File: src/rtl/w_fifo_pkg.sv
// ---------------------------------------------------------------------------
// w_fifo_pkg : shared types and width helpers for the async FIFO write side
// Revision   : 1.0 - initial release
// ---------------------------------------------------------------------------
`default_nettype none

package w_fifo_pkg;

  typedef enum logic [0:0] {
    ARB   = 1'b0,
    GRANT = 1'b1
  } arb_state_e;

  localparam int unsigned c_data_width_dflt = 8;

  // Counter wide enough to hold the value n itself.
  function automatic int unsigned cnt_w(input int unsigned n);
    return $clog2(n) + 1;
  endfunction

endpackage

`default_nettype wire

File: src/rtl/w_port_arbiter_rr_pick.sv
// ---------------------------------------------------------------------------
// rr_pick : combinational rotate-priority finder, first set bit at/after rr_ptr
// Revision: 1.0 - initial release
// ---------------------------------------------------------------------------
`default_nettype none

module rr_pick #(
  parameter int N_REQ = 4,
  parameter int IDX_W = $clog2(N_REQ)
) (
  input  logic [N_REQ-1:0] req,
  input  logic [IDX_W-1:0] rr_ptr,
  output logic [IDX_W-1:0] winner,
  output logic             found
);

  logic [IDX_W-1:0] w_pos;

  // Walk offsets from the far end so the nearest valid index is written last.
  always_comb begin
    winner = '0;
    found  = 1'b0;
    w_pos  = '0;
    for (int i = N_REQ - 1; i >= 0; i--) begin
      if ((int'(rr_ptr) + i) >= N_REQ) begin
        w_pos = IDX_W'(int'(rr_ptr) + i - N_REQ);
      end else begin
        w_pos = IDX_W'(int'(rr_ptr) + i);
      end
      if (req[w_pos]) begin
        winner = w_pos;
        found  = 1'b1;
      end
    end
  end

endmodule

`default_nettype wire

File: src/rtl/w_port_arbiter.sv
// ---------------------------------------------------------------------------
// w_port_arbiter : round-robin burst arbiter for the async FIFO write port
// Revision       : 1.0 - initial release
// ---------------------------------------------------------------------------
`default_nettype none

module w_port_arbiter
  import w_fifo_pkg::*;
#(
  parameter int N_REQ        = 4,
  parameter int DATA_WIDTH   = c_data_width_dflt,
  parameter int MAX_BURST    = 8,
  parameter int IDLE_TIMEOUT = 4
) (
  input  logic                          w_clk,
  input  logic                          w_rst,
  input  logic [N_REQ-1:0]              req_valid,
  input  logic [N_REQ-1:0]              req_last,
  input  logic [N_REQ*DATA_WIDTH-1:0]   req_data,
  output logic [N_REQ-1:0]              req_ready,
  input  logic                          w_full,
  output logic                          w_inc,
  output logic [DATA_WIDTH-1:0]         w_data,
  output logic [$clog2(N_REQ)-1:0]      grant_id,
  output logic                          busy
);

  localparam int IDX_W  = $clog2(N_REQ);
  localparam int BEAT_W = cnt_w(MAX_BURST);
  localparam int IDLE_W = cnt_w(IDLE_TIMEOUT);

  localparam logic [BEAT_W-1:0] c_beat_last = BEAT_W'(MAX_BURST - 1);
  localparam logic [IDLE_W-1:0] c_idle_last = IDLE_W'(IDLE_TIMEOUT - 1);
  localparam logic [IDX_W-1:0]  c_idx_last  = IDX_W'(N_REQ - 1);

  arb_state_e        r_state,    w_state_nxt;
  logic [IDX_W-1:0]  r_owner,    w_owner_nxt;
  logic [IDX_W-1:0]  r_rr_ptr,   w_rr_ptr_nxt;
  logic [BEAT_W-1:0] r_beat_cnt, w_beat_cnt_nxt;
  logic [IDLE_W-1:0] r_idle_cnt, w_idle_cnt_nxt;

  logic [IDX_W-1:0]  w_winner;
  logic              w_found;
  logic              w_owner_valid;
  logic              w_owner_last;
  logic              w_xfer;
  logic              w_release;

  rr_pick #(
    .N_REQ (N_REQ),
    .IDX_W (IDX_W)
  ) u_rr_pick (
    .req    (req_valid),
    .rr_ptr (r_rr_ptr),
    .winner (w_winner),
    .found  (w_found)
  );

  assign w_owner_valid = req_valid[r_owner];
  assign w_owner_last  = req_last[r_owner];
  assign w_xfer        = (r_state == GRANT) && w_owner_valid && !w_full;

  // A stalled owner (valid but FIFO full) matches neither release term.
  assign w_release = (r_state == GRANT) &&
                     ((w_xfer && (w_owner_last || (r_beat_cnt == c_beat_last))) ||
                      (!w_owner_valid && (r_idle_cnt == c_idle_last)));

  always_ff @(posedge w_clk or posedge w_rst) begin
    if (w_rst) begin
      r_state    <= ARB;
      r_owner    <= '0;
      r_rr_ptr   <= '0;
      r_beat_cnt <= '0;
      r_idle_cnt <= '0;
    end else begin
      r_state    <= w_state_nxt;
      r_owner    <= w_owner_nxt;
      r_rr_ptr   <= w_rr_ptr_nxt;
      r_beat_cnt <= w_beat_cnt_nxt;
      r_idle_cnt <= w_idle_cnt_nxt;
    end
  end

  always_comb begin
    w_state_nxt    = r_state;
    w_owner_nxt    = r_owner;
    w_rr_ptr_nxt   = r_rr_ptr;
    w_beat_cnt_nxt = r_beat_cnt;
    w_idle_cnt_nxt = r_idle_cnt;
    case (r_state)
      ARB: begin
        if (w_found) begin
          w_owner_nxt    = w_winner;
          w_beat_cnt_nxt = '0;
          w_idle_cnt_nxt = '0;
          w_state_nxt    = GRANT;
        end
      end
      GRANT: begin
        if (w_xfer) begin
          w_beat_cnt_nxt = r_beat_cnt + 1'b1;
          w_idle_cnt_nxt = '0;
        end else if (!w_owner_valid && (r_idle_cnt != '1)) begin
          w_idle_cnt_nxt = r_idle_cnt + 1'b1;
        end
        if (w_release) begin
          w_state_nxt  = ARB;
          w_rr_ptr_nxt = (r_owner == c_idx_last) ? '0 : r_owner + 1'b1;
        end
      end
      default: w_state_nxt = ARB;
    endcase
  end

  always_comb begin
    req_ready = '0;
    w_data    = '0;
    for (int i = 0; i < N_REQ; i++) begin
      if (r_owner == IDX_W'(i)) begin
        req_ready[i] = (r_state == GRANT) && !w_full;
        w_data       = req_data[i*DATA_WIDTH +: DATA_WIDTH];
      end
    end
  end

  assign w_inc    = w_xfer;
  assign grant_id = r_owner;
  assign busy     = (r_state == GRANT);

endmodule

`default_nettype wire

File: config.mk
export PLATFORM = ihp-sg13g2
export DESIGN_NAME = w_port_arbiter
export DESIGN_NICKNAME = d
export VERILOG_FILES = /design/src/rtl/w_fifo_pkg.sv /design/src/rtl/w_port_arbiter_rr_pick.sv /design/src/rtl/w_port_arbiter.sv
export SDC_FILE = /design/constraint.sdc
export NUM_CORES = 1
export LEC_CHECK = 0
export BUFFER_PORTS_ARGS = -buffer_cell sg13g2_buf_2
export CAP_MARGIN = 10
export CORE_AREA = 20 20 83 86
export CTS_CLUSTER_SIZE = 4
export DETAILED_ROUTE_END_ITERATION = 8
export DIE_AREA = 0 0 103 106
export HOLD_SLACK_MARGIN = 0.02
export PLACE_DENSITY = 0.82
export SLEW_MARGIN = 40
export SYNTH_ARGS = -nofsm -noshare
export SYNTH_HDL_FRONTEND = slang
export SYNTH_SLANG_ARGS = --single-unit
File: constraint.sdc
create_clock -name w_clk -period 2 [get_ports w_clk]
set_input_delay 0.6 -clock w_clk [delete_from_list [all_inputs] [get_ports w_clk]]
set_output_delay 0.6 -clock w_clk [all_outputs]
set_load 0.05 [all_outputs]
== Word level (Yosys, flattened, before mapping) ==
Cells that the tools add are included.
Operators by class
  add/sub/neg operators: 10
  order comparisons: 9
  equality and inequality tests: 9
  multiplexer cells: 43
  bitwise logic cells: 1
  reductions and logical operators: 16
Operators with widths (count)
  2-to-1 mux 8 bit: 4
  2-to-1 mux 2 bit: 9
  2-to-1 mux 1 bit: 16
  less-than comparator 2 x 3 -> 1 bit, second input constant: 5
  binary-select mux 1 bit (select 2 bit): 6
  >= comparator 3 bit, second input constant: 3
  2-to-1 mux 3 bit: 3
  2-to-1 mux 4 bit: 2
  case mux 4 bit (2 select lines): 1
  AND reduction 2 bit: 4
  subtractor 2 x 1 -> 2 bit, second input constant: 4
  logical AND 1 bit: 7
  adder 2 x 2 -> 3 bit, second input constant: 2
  case mux 3 bit (2 select lines): 1
  adder 4 x 1 -> 4 bit, second input constant: 1
  == test 2 bit, second input constant: 2
  == test 4 x 3 -> 1 bit, second input constant: 1
  inequality test 2 x 1 -> 1 bit, second input constant: 2
  adder 2 x 1 -> 3 bit, second input constant: 1
  adder 3 x 1 -> 3 bit, second input constant: 1
  == test 3 x 2 -> 1 bit, second input constant: 1
  >= comparator 2 x 3 -> 1 bit, second input constant: 1
  inequality test 3 x 1 -> 1 bit, second input constant: 1
  inequality test 3 bit, second input constant: 1
  7 further kinds: 9
Storage, ports and cells
  flip-flop bits (word level): 12
  bits of input ports: 43
  output and inout port bits: 16
  word-level logic and storage cells: 93

== Longest topological paths before layout ==
Gate-level depths: netlist of the first run.
  word-level depth: 11
  depth in mapped cells: 6
  gate-level depth less buffers: 4

== Cells and area by module ==
A second synthesis of the first run with hierarchy kept.
Unflattened totals
  cells, all modules: 112
  area, all modules: 1883.3 um^2
By module, submodules not included
  w_port_arbiter: instances 1, cells each 99, area an instance 1749.0 um^2, sequential area each 587.9 um^2
  rr_pick: instances 1, cells each 13, area an instance 134.3 um^2, sequential area each 0.0 um^2

== Least setup slack after synthesis of the first run ==
No wires, ideal clock.
  path type: register to output
  start: register r_owner[0] (netlist: grant_id[0])
  end: output req_ready[0]
  arrival: 1331 ps
  data required time: 1400 ps
  path slack: 69 ps
  cell stages (with the launch flop): 4
  path buffers: 2
  cells stage by stage: dfrbpq_1 -> buf_16 -> buf_1 -> nor4_1
On the way
  word-level cells in the longest chain between the ends: 2
Ends and longest elaborated chain
  start: declaration: line w_port_arbiter.sv:37  | logic [IDX_W-1:0] r_owner, w_owner_nxt;
  start signal: assignment: line w_port_arbiter.sv:77  | r_owner <= w_owner_nxt;
  zero test 2 bit: line w_port_arbiter.sv:119  | if (r_owner == IDX_W'(i)) begin
  2-to-1 mux 1 bit: line w_port_arbiter.sv:119
  end: declaration: line w_port_arbiter.sv:20  | output logic [N_REQ-1:0] req_ready,
No other way between the ends.

== Worst setup path in the final report of the first run ==
  start: register r_owner[0] (netlist: grant_id[0])
  end: output w_data[7]
On the way
  word-level cells in the longest chain between the ends: 5
  elaborated cells between the ends (all ways): 8
  those cells by class: 3 x eq/ne; 4 x mux; 1 x reduce/logical
Ends and longest elaborated chain
  zero test 2 bit: line w_port_arbiter.sv:119
  2-to-1 mux 8 bit (3 in a row): line w_port_arbiter.sv:119
  2-to-1 mux 8 bit (*): line w_port_arbiter.sv:119
  end: declaration: line w_port_arbiter.sv:23  | output logic [DATA_WIDTH-1:0] w_data,
Mark *: on every way between the ends. The rest lies on a longest branch, timed or not.

==> results of run 1 <==
-- cell usage in the layout (no fill, tap or decap), types with 2 or more instances in the layout --
| cell | n |
|---|---|
| inv_1 | 8 |
| nor2b_1 | 3 |
| a221oi_1 | 3 |
| nand2b_1 | 2 |
| mux4_1 | 10 |
| a21o_1 | 4 |
| nor2_1 | 5 |
| a21oi_1 | 7 |
| a22oi_1 | 2 |
| o21ai_1 | 9 |
| nor4_1 | 3 |
| and2_1 | 5 |
| buf_1 | 11 |
| nand2_1 | 9 |
| buf_2 | 61 |
| nand3_1 | 7 |
| mux2_1 | 3 |
| nand4_1 | 2 |
| nand3b_1 | 4 |
| dfrbpq_1 | 12 |
-- stage by stage --
stage | power [W] | utilization, % | area, um2
final | 0.00167 | 63.2 | 2390
after detailed placement | 0.00159 | 62.5 | 2360
after global placement | 0.00156 | 62.5 | 2360
after CTS | 0.00167 | 63.2 | 2390
after global routing | 0.00175 | 63.2 | 2390
after floorplan | 0.00138 | - | 1850
-- layer usage --
| layer | vias up | wire, um |
|---|---|---|
| Metal5 | - | 5 |
| Metal2 | 504 | 3000 |
| Metal1 | 559 | - |
| Metal3 | 45 | 1820 |
| Metal4 | 2 | 161 |
-- report_power, final --
group / internal (W) / switching [W] / total (W)
Clock: 0.0000300 / 0.0000458 / 0.0000759
Combinational: 0.000458 / 0.000573 / 0.00103
Sequential: 0.000472 / 0.0000876 / 0.000560
Total: 0.000960 / 0.000706 / 0.00167
-- sequential cells by signal, summed over array words and instances, names as in the netlist --
signal      cells
busy            1
grant_id        2
r_beat_cnt      4
r_idle_cnt      3
r_rr_ptr        2
-- critical path: stages (launching register included) --
cell	delay (ns)
dfrbpq_1	0.24
buf_1	0.29
mux4_1	0.30
buf_2	0.15
-- how the worst max path moves through the flow --
stage                                 start            to  slack (ns)  cells after the start
floorplan           grant_id[0]$_DFFE_PP0P_  req_ready[0]        0.07                      3
CTS                 grant_id[0]$_DFFE_PP0P_     w_data[0]        0.23                      3
detailed placement             req_valid[2]         w_inc        0.28                      4
finish              grant_id[0]$_DFFE_PP0P_     w_data[7]        0.25                      3
global placement               req_valid[2]         w_inc        0.30                      4
global route        grant_id[0]$_DFFE_PP0P_  req_ready[1]        0.15                      5
-- layout make-up --
class | count | area, um2
Inverter | 8 | 43.5
Multi-Input combinational cell | 83 | 1120
Fill cell | 213 | 1390
Sequential cell | 12 | 588
Timing Repair Buffer | 69 | 606
Clock buffer | 3 | 27.2
-- logic make-up (layout without fill, tap and decap cells) --
group | after synthesis | after routing | share of synthesized area (%)
and+or+nand+nor | 44 | 44 | 22.1
AOI/OAI and AO/OA | 25 | 25 | 14.1
buffers and inverters | 15 | 80 | 7.74
muxes | 13 | 13 | 23.5
DFF | 12 | 12 | 31.7
xor gates and xnor gates | 1 | 1 | 0.784
==> impl_metrics.csv, run 1 <==
group,metric,value,unit
yosys,ys_ff_latch,12,
critical_path,cp-start-kind,"register",
yosys,avgSynthCellArea,16.8,um2
run_status,status,"finished, final reports clean",
detailed_routing,ant_nets,0,
yosys,synth_top_cell_area_share,31.7,%
floorplan,die-width,103,um
placement,pre_cts_ws,0.285,ns
cts,htreeDepth,1,
critical_path,r2r_start,"grant_id[1]$_DFFE_PP0P_",
detailed_routing,drc,0,
global_route,grt-ovfl-total,0,
final_layout,insertedDiodeCount,0,
min_path,min_path_cells,1,
sta,drv_fanout,0,
sta,fin_hold_ws,0.307,ns
global_route,grt.metal4_usage,0,%
cts,postCtsResizedCells,0,
detailed_routing,vias,1110,
detailed_routing,wl,5.00,mm
final_layout,drive_gt1_share,35.4,%
sta,rsz0062_at_grt,"no",
floorplan,io_pins,59,
detailed_routing,drt_iter0_drc,90,
critical_path,crit_fanout,8,
floorplan,fp.coreArea,0.00377,mm2
power,power.density,698,mW/mm2
detailed_routing,firstDrtPassIters,4,
floorplan,fp.dieH,106,um
yosys,yosysMostFrequentCell,"dfrbpq_1",
sta,hold_violations,0,
yosys,ys.warnings.count,1,
cts,cts.sinks,12,
placement,gp_congestion,0.569,
global_route,grt_pass1_wl,7.53,mm
yosys,ys_types,27,
sta,worstMarginPinSlew,0.330,ns
yosys,ys.flop_type,"dfrbpq_1",
global_route,antenna_found_initial,0,
floorplan,dieArea,0.0109,mm2
cts,postCtsSetupBuffers,0,
cts,numCtsBuffers,3,
critical_path,arrival,1.15,ns
sta,fin_crit,1.75,ns
final_layout,nNetsFinal,220,
cts,clkTransAtPathRegs,0.07,ns
power,vdd_drop_max,3830,uV
global_route,grt_usage,6.35,%
cts,cts_hold_buf,0,
placement,dp_hpwl,4.28,mm
yosys,yosysTopAreaCell,"dfrbpq_1",
sta,fin_tns_setup,0,ns
global_route,use_metal3,7.93,%
sta,min_period_over_period,87.4,%
power,power.leakage,97.8,nW
sta,setup_violations,0,
cts,cts_tree,"done",
critical_path,reg2reg_to,"r_idle_cnt[1]$_DFFE_PP0P_",
global_route,grt_use_metal2,19.2,%
run,drv_cap,0,
min_path,min_to,"r_beat_cnt[1]$_DFFE_PP0P_",
yosys,netlist_instances,110,
cts,cts-root-buf,"buf_2",
sta,max_freq,0.572,GHz
critical_path,r2r_setup_slack,0.49,ns
sta,finalWorstSetupSlack,0.253,ns
global_route,grt_start_max_net_pins,9,
sta,clock_skew,0.00430,ns
floorplan,start_util,49.1,%
global_route,grt_pass1_vias,1060,
critical_path,critPathCaptureType,"output port",
final_layout,area.growth.synth_to_final,28.8,%
sta,slew_violations,0,
cts,worstSkewPairLatency,0.17,ns
yosys,syn_area,0.00185,mm2
detailed_routing,routedWlPerCell,28.5,um
min_path,hold_start,"r_beat_cnt[1]$_DFFE_PP0P_",
yosys,synthTopCellsByCount,"12 x dfrbpq_1, 10 x mux4_1, 9 x nand2_1, 9 x o21ai_1, 8 x inv_1",
critical_path,reg2reg_depth,6,
critical_path,critical_path_class,"register to output port",
sta,relSlewSlack,86.8,%
floorplan,tap_cells,0,
yosys,yosys-top-cells-area,"dfrbpq_1 32%, mux4_1 21%, o21ai_1 4.4%",
yosys,yosysSeqAreaShare,31.7,%
floorplan,rows,16,
global_route,top_usage_layer,"Metal2",
critical_path,cp.required,1.40,ns
min_path,hold_class,"register to register",
placement,io_buffers,58,
detailed_routing,via_per_inst,6.34,
cts,cts.path.max_buffers,2,
yosys,synth_nets,153,
final_layout,layoutNonFillerInstCount,175,
placement,dp.cells,172,
Power figures use the tool's default switching activity.
==> run 2: changes to the inputs <==
- PLACE_DENSITY: 0.82 -> 0.83
- SYNTH_HIERARCHICAL: unset -> 1
==> run 2 against run 1 <==
Compared with the run above:
- sequential power down 1%
- first-iteration DRC count decreased by 20%
- non-clock buffer count unchanged
- count of clock-buffer cells in the layout is the same
- clock power up 4.2%
- final cell count increased by 1.7%
- global-route usage rose by 0.27 points
- utilization grew 0.77 points
- final area increased by 1.2%
- via count up 1.4%
- largest cell class unchanged
==> impl_metrics.csv, run 2 <==
group,metric,value,unit
cts,cts_tree,"done",
yosys,yosysTopAreaCell,"dfrbpq_1",
power,power.leakage,97.9,nW
final_layout,layoutNonFillerInstCount,178,
floorplan,io_pins,59,
cts,cts.path.max_buffers,2,
final_layout,area.growth.synth_to_final,28.2,%
critical_path,critical_path_class,"register to output port",
sta,relSlewSlack,90.1,%
cts,cts_hold_buf,0,
floorplan,tap_cells,0,
floorplan,fp.dieH,106,um
yosys,avgSynthCellArea,16.8,um2
critical_path,cp_cell_sequence,"buf_1 -> buf_1 -> mux4_1 -> buf_2",
critical_path,cp-start-kind,"register",
placement,dp.cells,175,
detailed_routing,firstDrtPassIters,4,
critical_path,cp.required,1.40,ns
global_route,antenna_found_initial,0,
critical_path,max_stage_delay,0.28,ns
final_layout,final_core_util,64.0,%
yosys,netlist_instances,112,
sta,fin_crit,1.80,ns
cts,postCtsSetupBuffers,0,
yosys,synth_comb_area_leader,"simple AND/OR/NAND/NOR gates",
yosys,muxShareOfSynthArea,21.2,%
yosys,syn_area,0.00188,mm2
yosys,synth_nets,155,
yosys,yosysSeqAreaShare,31.2,%
yosys,synth_compound_area_share,14.3,%
sta,fin_hold_ws,0.320,ns
cts,numCtsBuffers,3,
sta,max_freq,0.554,GHz
run,drv_cap,0,
global_route,grt_pass1_wl,7.92,mm
global_route,grt_start_max_net_pins,9,
critical_path,critPathCaptureType,"output port",
sta,worstMarginPinSlew,0.249,ns
final_layout,layout_commonest_cell,"buf_2",
global_route,grt_pass1_vias,1156,
final_layout,drive_gt1_share,37.1,%
sta,slew_violations,0,
sta,fin_tns_setup,0,ns
placement,gp_congestion,0.534,
sta,setup_violations,0,
cts,postCtsResizedCells,0,
final_layout,nNetsFinal,223,
sta,clock_skew,0.00444,ns
final_layout,layout_common_cells,"62 x buf_2, 15 x o21ai_1, 12 x nand2_1, 12 x dfrbpq_1",
sta,min_period_over_period,90.2,%
min_path,hold_class,"register to register",
yosys,ys_types,29,
detailed_routing,routedWlPerCell,29.1,um
critical_path,cp_slowest_cell,"dfrbpq_1",
floorplan,start_util,49.9,%
cts,htreeDepth,1,
yosys,synth_top_cell_area_share,31.2,%
cts,clkTransAtPathRegs,0.07,ns
yosys,ys_ff_latch,12,
floorplan,rows,16,
sta,rsz0062_at_grt,"no",
yosys,synth_xor_area_share,1.54,%
final_layout,top_register,"r_beat_cnt",
floorplan,fp.coreArea,0.00377,mm2
detailed_routing,via_per_inst,6.32,
critical_path,arrival,1.20,ns
power,vdd_drop_max,8300,uV
final_layout,insertedDiodeCount,0,
detailed_routing,vias,1125,
yosys,ys.flop_type,"dfrbpq_1",
final_layout,largest_register_ffs,4,
detailed_routing,drt_iter0_drc,72,
cts,worstSkewPairLatency,0.17,ns
yosys,synthSimpleGateAreaFrac,24.0,%
critical_path,crit_fanout,7,
placement,pre_cts_ws,0.228,ns
global_route,grt_usage,6.62,%
critical_path,crit_top_cell,"buf_1",
cts,cts.sinks,12,
run_status,status,"finished, final reports clean",
yosys,yosysMostFrequentCell,"o21ai_1",
power,power.density,682,mW/mm2
floorplan,die-width,103,um
yosys,yosys-top-cells-area,"dfrbpq_1 31%, mux4_1 20%, o21ai_1 7.2%",
global_route,grt-ovfl-total,0,
placement,io_buffers,58,
yosys,synthTopCellsByCount,"15 x o21ai_1, 12 x dfrbpq_1, 12 x nand2_1, 10 x mux4_1, 8 x inv_1",
sta,drv_fanout,0,
yosys,ys.warnings.count,4,
detailed_routing,ant_nets,0,
detailed_routing,drc,0,
detailed_routing,wl,5.19,mm
cts,cts-root-buf,"buf_2",
floorplan,dieArea,0.0109,mm2
final_layout,top_regs,"r_beat_cnt x4, r_idle_cnt x3",
sta,hold_violations,0,
sta,finalWorstSetupSlack,0.196,ns
placement,dp_hpwl,4.40,mm
## run 2: power breakdown
part	switching (W)	total (W)	internal, W
combinational	0.000574	0.00101	0.000441
sequential	0.0000861	0.000553	0.000467
clock	0.0000489	0.0000791	0.0000301
total	0.000709	0.00165	0.000938
## run 2: worst paths after layout
kind	slack, ns	to	startpoint	depth (start not counted)
min reg2reg	0.32	r_idle_cnt[2]$_DFFE_PP0P_	r_idle_cnt[2]$_DFFE_PP0P_	2
max reg2reg	0.68	r_idle_cnt[1]$_DFFE_PP0P_	grant_id[1]$_DFFE_PP0P_	6
max in group asynchronous	0.96	r_beat_cnt[0]$_DFFE_PP0P_	w_rst	3
max	0.20	w_data[1]	grant_id[1]$_DFFE_PP0P_	4
min in group asynchronous	0.73	r_beat_cnt[2]$_DFFE_PP0P_	w_rst	2
min	0.32	r_idle_cnt[2]$_DFFE_PP0P_	r_idle_cnt[2]$_DFFE_PP0P_	2
## run 2: final cells by class
cell class,count,area (um2)
Clock buffer,3,27.2
Multi-Input combinational cell,86,1150
Fill cell,206,1360
Timing Repair Buffer,69,608
Inverter,8,43.5
Sequential cell,12,588
## run 2: critical path, delay by kind of cell, from the launching register on
family / cells / cell delay, ns
mux: 1 / 0.17
buf+inv: 3 / 0.59
flops: 1 / 0.28
## run 2: stage by stage
step	cell area (um2)	total power [W]
3_5_place_dp	2390	0.00156
2_1_floorplan	1880	0.00136
3_3_place_gp	2390	0.00153
5_1_grt	2410	0.00173
6_report	2410	0.00165
4_1_cts	2410	0.00164
## run 2: cells by family after synthesis
group / after synthesis
flip-flops: 12
AO/OA/AOI/OAI: 26
XOR/XNOR: 2
multiplexers: 11
buffers and inverters: 14
AND/OR/NAND/NOR: 47
## run 2: metal layers
metal	GRT usage, %	wire (um)
Metal2	19.6	3220
Metal4	0	86
Metal3	8.56	1880
Metal5	0	0
==> run 3: changes to the inputs <==
--- a/config.mk
+++ b/config.mk
@@ -15,2 +15,3 @@
 export PLACE_DENSITY = 0.83
+export SKIP_CTS_REPAIR_TIMING = 1
 export SLEW_MARGIN = 40
--- a/constraint.sdc
+++ b/constraint.sdc
@@ -3,2 +3,2 @@
 set_output_delay 0.6 -clock w_clk [all_outputs]
-set_load 0.05 [all_outputs]
+set_load 0.005 [all_outputs]
==> run 3 against run 2 <==
Compared with the run above:
- combinational power down 22%
- fmax up 3.0%
- largest cell class unchanged
- clock skew up 0.0013 ns
- sequential share of layout area unchanged
- hold slack worse by 0.0072 ns
- via count about the same
- die area unchanged
- clock power about the same
- first-iteration DRC count unchanged
==> impl_metrics.csv, run 3 (synthesis gave the netlist of run 2 again) <==
group,metric,value,unit
sta,fin_hold_ws,0.313,ns
detailed_routing,drt_iter0_drc,72,
critical_path,crit_top_cell,"buf_1",
sta,min_period_over_period,87.6,%
final_layout,top_regs,"r_beat_cnt x4, r_idle_cnt x3",
floorplan,fp.dieH,106,um
critical_path,cp_slowest_cell,"dfrbpq_1",
power,sw_frac_of_total,34.4,%
sta,drv_fanout,0,
detailed_routing,firstDrtPassIters,4,
critical_path,cp.required,1.40,ns
critical_path,critPathCaptureType,"output port",
power,power.density,589,mW/mm2
floorplan,fp.coreArea,0.00377,mm2
run_status,status,"finished, final reports clean",
detailed_routing,ant_nets,0,
critical_path,max_stage_delay,0.28,ns
final_layout,drive_gt1_share,37.1,%
power,comb_power_share,55.5,%
sta,rsz0062_at_grt,"no",
cts,cts-root-buf,"buf_2",
detailed_routing,wl_metal2,3.23,mm
final_layout,final_core_util,64.0,%
sta,setup_violations,0,
sta,relSlewSlack,90.6,%
power,pwr-share-clk,5.5,%
min_path,hold_class,"register to register",
critical_path,r2r_setup_slack,0.70,ns
detailed_routing,via_per_inst,6.31,
cts,htreeDepth,1,
detailed_routing,wl_metal4,146,um
min_path,hold_start,"r_beat_cnt[2]$_DFFE_PP0P_",
critical_path,cp-start-kind,"register",
power,power,0.00142,W
final_layout,layout_commonest_cell,"buf_2",
final_layout,insertedDiodeCount,0,
sta,fin_tns_setup,0,ns
sta,clock_skew,0.00576,ns
floorplan,start_util,49.9,%
cts,cts.sinks,12,
sta,worstMarginPinSlew,0.236,ns
critical_path,critical_path_class,"register to output port",
placement,gp_congestion,0.534,
global_route,antenna_found_initial,0,
sta,max_freq,0.571,GHz
power,power.leakage,96.3,nW
cts,cts_tree,"done",
critical_path,cp_cell_sequence,"buf_1 -> buf_1 -> mux4_1 -> buf_2",
cts,numCtsBuffers,3,
critical_path,r2r_start,"grant_id[1]$_DFFE_PP0P_",
run,drv_cap,0,
critical_path,crit_fanout,7,
floorplan,dieArea,0.0109,mm2
global_route,grt_pass1_wl,7.77,mm
cts,cts.path.max_buffers,2,
final_layout,largest_register_ffs,4,
global_route,grt_usage,6.60,%
detailed_routing,routedWlPerCell,29.6,um
placement,dp_hpwl,4.52,mm
sta,hold_violations,0,
detailed_routing,wl,5.27,mm
placement,io_buffers,58,
power,intPower,0.000933,W
cts,worstSkewPairLatency,0.17,ns
power,seq_power_share,39.0,%
final_layout,nNetsFinal,223,
cts,clkTransAtPathRegs,0.07,ns
sta,slew_violations,0,
detailed_routing,vias,1124,
power,p_switching,0.000489,W
sta,fin_crit,1.75,ns
floorplan,die-width,103,um
final_layout,top_register,"r_beat_cnt",
power,vdd_drop_max,3050,uV
detailed_routing,drc,0,
floorplan,tap_cells,0,
global_route,grt_pass1_vias,1088,
floorplan,io_pins,59,
critical_path,critPathLaunch,"grant_id[1]$_DFFE_PP0P_",
critical_path,arrival,1.15,ns
floorplan,rows,16,
global_route,grt-ovfl-total,0,
global_route,grt_start_max_net_pins,9,
final_layout,layout_common_cells,"62 x buf_2, 15 x o21ai_1, 12 x nand2_1, 12 x dfrbpq_1",
detailed_routing,metal3_wirelength,1.88,mm
final_layout,area.growth.synth_to_final,28.2,%
[run 3: cell counts in the layout (fill, tap and decap cells not counted)]
No cell type changed its count.
[run 3: cell type report]
cell class / count / area, um2
fillers: 213 / 1360
flip-flops and latches: 12 / 588
multi-input cells: 86 / 1150
clock buffers: 3 / 27.2
inverters: 8 / 43.5
repair buffers: 69 / 608
[run 3: path summary, 6_finish.rpt]
path | end | cells past startpoint
max reg2reg | r_idle_cnt[2]$_DFFE_PP0P_ | 6
min in group asynchronous | r_beat_cnt[2]$_DFFE_PP0P_ | 2
min | r_beat_cnt[2]$_DFFE_PP0P_ | 1
max in group asynchronous | r_beat_cnt[1]$_DFFE_PP0P_ | 3
min reg2reg | r_beat_cnt[2]$_DFFE_PP0P_ | 1
max | w_data[4] | 4
[run 3: worst max-delay path: cells and delay by family (launching register included)]
kind	cells	cell delay, ns
buf+inv	3	0.53
flops	1	0.28
mux	1	0.17
[run 3: power by group through the flow]
| stage | registers (W) | logic, W | clock network, W |
|---|---|---|---|
| floorplan | 0.000534 | 0.000606 | 0 |
| global placement | 0.000555 | 0.000756 | 0 |
| detailed placement | 0.000560 | 0.000783 | 0 |
| CTS | 0.000552 | 0.000788 | 0.0000818 |
| global route | 0.000562 | 0.000853 | 0.0000880 |
| finish | 0.000554 | 0.000789 | 0.0000789 |
[run 3: metal layers]
metal   GRT usage, %  vias to the layer above  share of wire [%]
Metal2          19.8                      523                 61
Metal4             0                        2                2.8
Metal5             0                        -               0.17
Metal3          8.36                       29                 36
Metal1             -                      570                  -
[run 3: per-stage QoR]
| step | worst slack, ns | cells | area [um2] |
|---|---|---|---|
| floorplan | 0.362 | 112 | 1880 |
| global placement | 0.310 | 175 | 2390 |
| detailed placement | 0.299 | 175 | 2390 |
| CTS | 0.249 | 178 | 2410 |
| global route | 0.186 | 178 | 2410 |
| finish | 0.248 | 178 | 2410 |
